==> config.mk <==
export PLATFORM = asap7
export DESIGN_NAME = spi_pixel_master
export DESIGN_NICKNAME = d
export VERILOG_FILES = /design/src/rtl/spi_pixel_master.sv
export SDC_FILE = /design/constraint.sdc
export NUM_CORES = 1
export LEC_CHECK = 0
export ABC_AREA = 1
export BUFFER_PORTS_ARGS = -buffer_cell BUFx4_ASAP7_75t_R
export CAP_MARGIN = 25
export CORE_MARGIN = 1.2
export CORE_UTILIZATION = 31
export CORNER = TC
export DETAILED_ROUTE_END_ITERATION = 10
export GPL_TIMING_DRIVEN = 0
export SYNTH_ARGS = -nofsm -noshare
export SYNTH_HDL_FRONTEND = slang
export SYNTH_SLANG_ARGS = --single-unit
==> constraint.sdc <==
# times in ps, capacitances in fF
create_clock -name i_clk -period 590 [get_ports i_clk]
set_input_delay 118 -clock i_clk [delete_from_list [all_inputs] [get_ports i_clk]]
set_output_delay 118 -clock i_clk [all_outputs]
set_load 2 [all_outputs]
==> src/rtl/spi_pixel_master.sv <==
// rtl/spi_pixel_master.sv - Mode-0 SPI master streaming pixel frames and returning MISO bytes
module spi_pixel_master #(
    parameter int CLKDIV    = 4,
    parameter int FRAME_LEN = 784,
    parameter int PP        = 8
) (
    input  logic          i_clk,
    input  logic          i_rst_n,
    input  logic          i_start,
    input  logic          i_abort,
    output logic          o_busy,
    output logic          o_done,
    input  logic          i_tx_valid,
    input  logic [PP-1:0] i_tx_data,
    output logic          o_tx_ready,
    output logic          o_rx_valid,
    output logic [PP-1:0] o_rx_data,
    output logic          o_sck,
    output logic          o_mosi,
    input  logic          i_miso,
    output logic          o_ssel
);

    localparam int DIV_W = $clog2(CLKDIV + 1);
    localparam int BIT_W = $clog2(PP);
    localparam logic [DIV_W-1:0] DIV_LAST  = DIV_W'(CLKDIV - 1);
    localparam logic [BIT_W-1:0] BIT_LAST  = BIT_W'(PP - 1);
    localparam logic [15:0]      LAST_BYTE = 16'(FRAME_LEN - 1);

    localparam logic [2:0] S_IDLE  = 3'd0;
    localparam logic [2:0] S_SETUP = 3'd1;
    localparam logic [2:0] S_LOAD  = 3'd2;
    localparam logic [2:0] S_LOW   = 3'd3;
    localparam logic [2:0] S_HIGH  = 3'd4;
    localparam logic [2:0] S_HOLD  = 3'd5;
    localparam logic [2:0] S_DEASS = 3'd6;
    localparam logic [2:0] S_ABORT = 3'd7;

    logic [2:0]       r_state;
    logic [DIV_W-1:0] r_div;
    logic [BIT_W-1:0] r_bit_cnt;
    logic [15:0]      r_byte_cnt;
    logic [PP-1:0]    r_tx_shift;
    logic [PP-1:0]    r_rx_shift;
    logic [PP-1:0]    r_rx_data;
    logic             r_rx_valid;
    logic             r_done;
    logic             r_busy;
    logic             r_sck;
    logic             r_ssel;
    logic             r_miso_s1;
    logic             r_miso_s2;
    logic             w_div_end;

    assign w_div_end  = (r_div == DIV_LAST);
    assign o_tx_ready = (r_state == S_LOAD);
    assign o_busy     = r_busy;
    assign o_done     = r_done;
    assign o_rx_valid = r_rx_valid;
    assign o_rx_data  = r_rx_data;
    assign o_sck      = r_sck;
    assign o_ssel     = r_ssel;
    // MOSI is the shift register MSB, so it only moves on load or on the SCK fall
    assign o_mosi     = r_tx_shift[PP-1];

    always_ff @(posedge i_clk or negedge i_rst_n) begin
        if (!i_rst_n) begin
            r_miso_s1 <= 1'b0;
            r_miso_s2 <= 1'b0;
        end else begin
            r_miso_s1 <= i_miso;
            r_miso_s2 <= r_miso_s1;
        end
    end

    always_ff @(posedge i_clk or negedge i_rst_n) begin
        if (!i_rst_n) begin
            r_state    <= S_IDLE;
            r_div      <= '0;
            r_bit_cnt  <= '0;
            r_byte_cnt <= '0;
            r_tx_shift <= '0;
            r_rx_shift <= '0;
            r_rx_data  <= '0;
            r_rx_valid <= 1'b0;
            r_done     <= 1'b0;
            r_busy     <= 1'b0;
            r_sck      <= 1'b0;
            r_ssel     <= 1'b1;
        end else begin
            r_done     <= 1'b0;
            r_rx_valid <= 1'b0;
            if (i_abort && (r_state != S_IDLE)) begin
                r_state <= S_ABORT;
                r_sck   <= 1'b0;
                r_ssel  <= 1'b1;
                r_div   <= '0;
            end else begin
                case (r_state)
                    S_IDLE: begin
                        if (i_start) begin
                            r_state    <= S_SETUP;
                            r_busy     <= 1'b1;
                            r_ssel     <= 1'b0;
                            r_byte_cnt <= '0;
                            r_div      <= '0;
                        end
                    end
                    S_SETUP: begin
                        if (w_div_end) begin
                            r_state <= S_LOAD;
                            r_div   <= '0;
                        end else begin
                            r_div <= r_div + DIV_W'(1);
                        end
                    end
                    S_LOAD: begin
                        if (i_tx_valid) begin
                            r_tx_shift <= i_tx_data;
                            r_bit_cnt  <= '0;
                            r_div      <= '0;
                            r_state    <= S_LOW;
                        end
                    end
                    S_LOW: begin
                        if (w_div_end) begin
                            r_state    <= S_HIGH;
                            r_sck      <= 1'b1;
                            r_div      <= '0;
                            r_rx_shift <= {r_rx_shift[PP-2:0], r_miso_s2};
                        end else begin
                            r_div <= r_div + DIV_W'(1);
                        end
                    end
                    S_HIGH: begin
                        if (w_div_end) begin
                            r_sck <= 1'b0;
                            r_div <= '0;
                            if (r_bit_cnt != BIT_LAST) begin
                                r_bit_cnt  <= r_bit_cnt + BIT_W'(1);
                                r_tx_shift <= {r_tx_shift[PP-2:0], 1'b0};
                                r_state    <= S_LOW;
                            end else begin
                                r_rx_data  <= r_rx_shift;
                                r_rx_valid <= 1'b1;
                                r_byte_cnt <= r_byte_cnt + 16'd1;
                                r_state    <= (r_byte_cnt == LAST_BYTE) ? S_HOLD : S_LOAD;
                            end
                        end else begin
                            r_div <= r_div + DIV_W'(1);
                        end
                    end
                    S_HOLD: begin
                        if (w_div_end) begin
                            r_ssel  <= 1'b1;
                            r_div   <= '0;
                            r_state <= S_DEASS;
                        end else begin
                            r_div <= r_div + DIV_W'(1);
                        end
                    end
                    S_DEASS: begin
                        if (w_div_end) begin
                            r_done  <= 1'b1;
                            r_busy  <= 1'b0;
                            r_state <= S_IDLE;
                        end else begin
                            r_div <= r_div + DIV_W'(1);
                        end
                    end
                    S_ABORT: begin
                        // Same deassert hold as a normal end, but no done pulse
                        if (w_div_end) begin
                            r_busy  <= 1'b0;
                            r_state <= S_IDLE;
                        end else begin
                            r_div <= r_div + DIV_W'(1);
                        end
                    end
                    default: r_state <= S_IDLE;
                endcase
            end
        end
    end

endmodule
==> results.tsv <==
metric	value	unit
outcome	complete, no violations	
yosysTopAreaCellShare	0.446	
die_w	14.8	um
dpl-instance-area	55.4	um2
portBuffers	28	
fmax	2720	MHz
cts.clk_slew.worst_paths	31	ps
final_util	0.376	
setup_ws	223	ps
p_leak	39.6	nW
cp_max_fo	5	
grt_pass1_wl	1380	um
total_power	0.444	mW
synth-seq-cells	56	
grt_pass1_vias	3037	
endpoint_kind	output port	
cts.htree.levels	2	
vias	3135	
drc	0	
worstPathRequired	472	ps
whs	47.1	ps
hpwl	617	um
start_util	0.318	
gp_congestion	0.529	
fin_nets	452	
worstMarginPinSlew	145	ps
drtIter0Drc	92	
first_pass_iters	2	
pin_count	29	
avgSynthCellArea	0.137	um2
setup_viol	0	
pre_cts_ws	257	ps
rsz0062_at_grt	no	
period_needed	367	ps
cts_buffers	5	
track_usage	0.0492	
n_antenna_cell	0	
postCtsSetupRepairBufs	0	
yosysTopAreaCell	DFFASRHQNx1	
ys_top_cells_by_area	DFFASRHQNx1, AO21x1, NOR2x1, OAI21x1, NAND2x1	
grt_max_degree	57	
clock_skew	4.54	ps
yosysUniqueCellTypes	30	
via_per_inst	5.93	
clkLatencyLatePin	61	ps
tns	0	ps
synth_cells	348	
fin_cells	529	
cts_tree	built	
rrSetupSlack	254	ps
critPathLaunchType	register	
synth-seq-area-share	0.446	
period_share	0.622	
clock-sinks	56	
dieArea	219	um2
hold_class	reg2reg	
drtAntennaViolNets	0	
arrival	249	ps
overflow	0	
ctsResizeCount	0	
p_per_area	7910	mW/mm2
cts_root_buffer	BUFx4	
holdBufCountCts	0	
drv_slew	0	
wl_per_cell	1.57	um
die_h	14.8	um
ir_drop	1.80	mV
coreArea	150	um2
area_growth	18.2	%
nFillCells	771	
fin_area	56.2	um2
maxCapViolCount	0	
finalHoldViolations	0	
placed_cells	521	
critical_path_class	reg2out	
relSlewSlack	0.548	
synth_warnings	1	
drive_above_1_share	0.178	
num_rows	45	
synth_area	47.5	um2
drt_wl_total	833	um
cts_buffer_depth	2	
[cells in the final DEF (no fill, tap or decap)]
cell          n
AND2x2       13
AND2x4        1
AND3x1       11
AND4x1        4
AO21x1       52
AO21x2        1
AOI21x1      11
AOI221x1      1
BUFx12f       1
BUFx2         4
BUFx3         3
BUFx4        33
BUFx6f        3
DFFASRHQNx1  56
INVx1        52
INVx3         1
INVx6         1
INVx8         1
NAND2x1      28
NAND2x2       2
NAND3x1       6
NOR2x1       50
NOR2x2        2
NOR3x1        2
NOR3x2        1
OA211x2       1
OA21x2        6
OAI21x1      24
OR3x1         6
OR4x1         2
TIEHIx1      56
XNOR2x2       1
XOR2x2        3
[critical path, cell delays in order (launching register included)]
cell and delay [ps]:
DFFASRHQNx1 86, NAND2x1 44, NOR2x1 23, BUFx4 32
[layer usage]
metal	GRT usage	up-vias	wire length [um]
M2	0.104	1763	325
M7	0	-	0
M4	0.0151	24	48
M5	0.0163	0	25
M3	0.103	109	434
M6	0	0	0
M1	-	1239	-
[synthesized netlist by cell type, drive strengths merged]
cell type and instances:
OR3 6, INV 53, XNOR2 1, OAI21 24, AND4 4, OR4 2
AOI21 11, OA211 1, OA21 6, BUF 10, NAND2 30, TIEHI 1
AND2 14, NOR3 3, AO21 53, DFFASRHQN 56, XOR2 3, AND3 11
AOI221 1, NOR2 52, NAND3 6
[flip-flops by register name, indices dropped and copies added (netlist names)]
| signal | cells |
|---|---|
| o_sck | 1 |
| r_byte_cnt | 16 |
| o_rx_valid | 1 |
| r_bit_cnt | 3 |
| o_rx_data | 8 |
| r_miso_s2 | 1 |
| r_miso_s1 | 1 |
| r_state | 3 |
| r_tx_shift | 8 |
| r_rx_shift | 8 |
| r_div | 3 |
| o_busy | 1 |
| o_done | 1 |
| o_ssel | 1 |
[layout make-up]
type / count / area (um2) / area share
multi-input cells: 228 / 22.7 / 0.403
flip-flops and latches: 56 / 21.2 / 0.378
repair buffers: 28 / 2.86 / 0.0508
well taps: 90 / 2.62 / 0.0467
tie cells: 56 / 2.45 / 0.0436
inverters: 53 / 2.42 / 0.0431
plain buffers: 10 / 1.18 / 0.0210
clock buffers: 6 / 0.583 / 0.0104
clock inverters: 2 / 0.190 / 0.00337
[cells by family after synthesis]
logic type	Yosys count	synth area share
buffers and inverters	63	0.0757
other	1	0.000920
xor gates and xnor gates	4	0.0135
and+or+nand+nor	128	0.260
DFF	56	0.446
AOI/OAI and AO/OA	96	0.203
[power breakdown]
group	switching, mW	total (mW)	internal, mW
clock network	0.0369	0.0560	0.0191
registers	0.0352	0.189	0.153
logic	0.110	0.200	0.0894
total	0.182	0.444	0.262
[worst paths after layout]
path	cells after the start	startpoint	to
worst max-delay path	3	r_state[0]	o_tx_ready
worst min-delay path	1	r_miso_s1	r_miso_s2
worst max register to register	7	r_state[0]	r_tx_shift[0]
worst min register to register	1	r_miso_s1	r_miso_s2
max in group asynchronous	1	i_rst_n	o_ssel
min in group asynchronous	1	i_rst_n	r_div[0]
(Power assumes the default switching activity.)
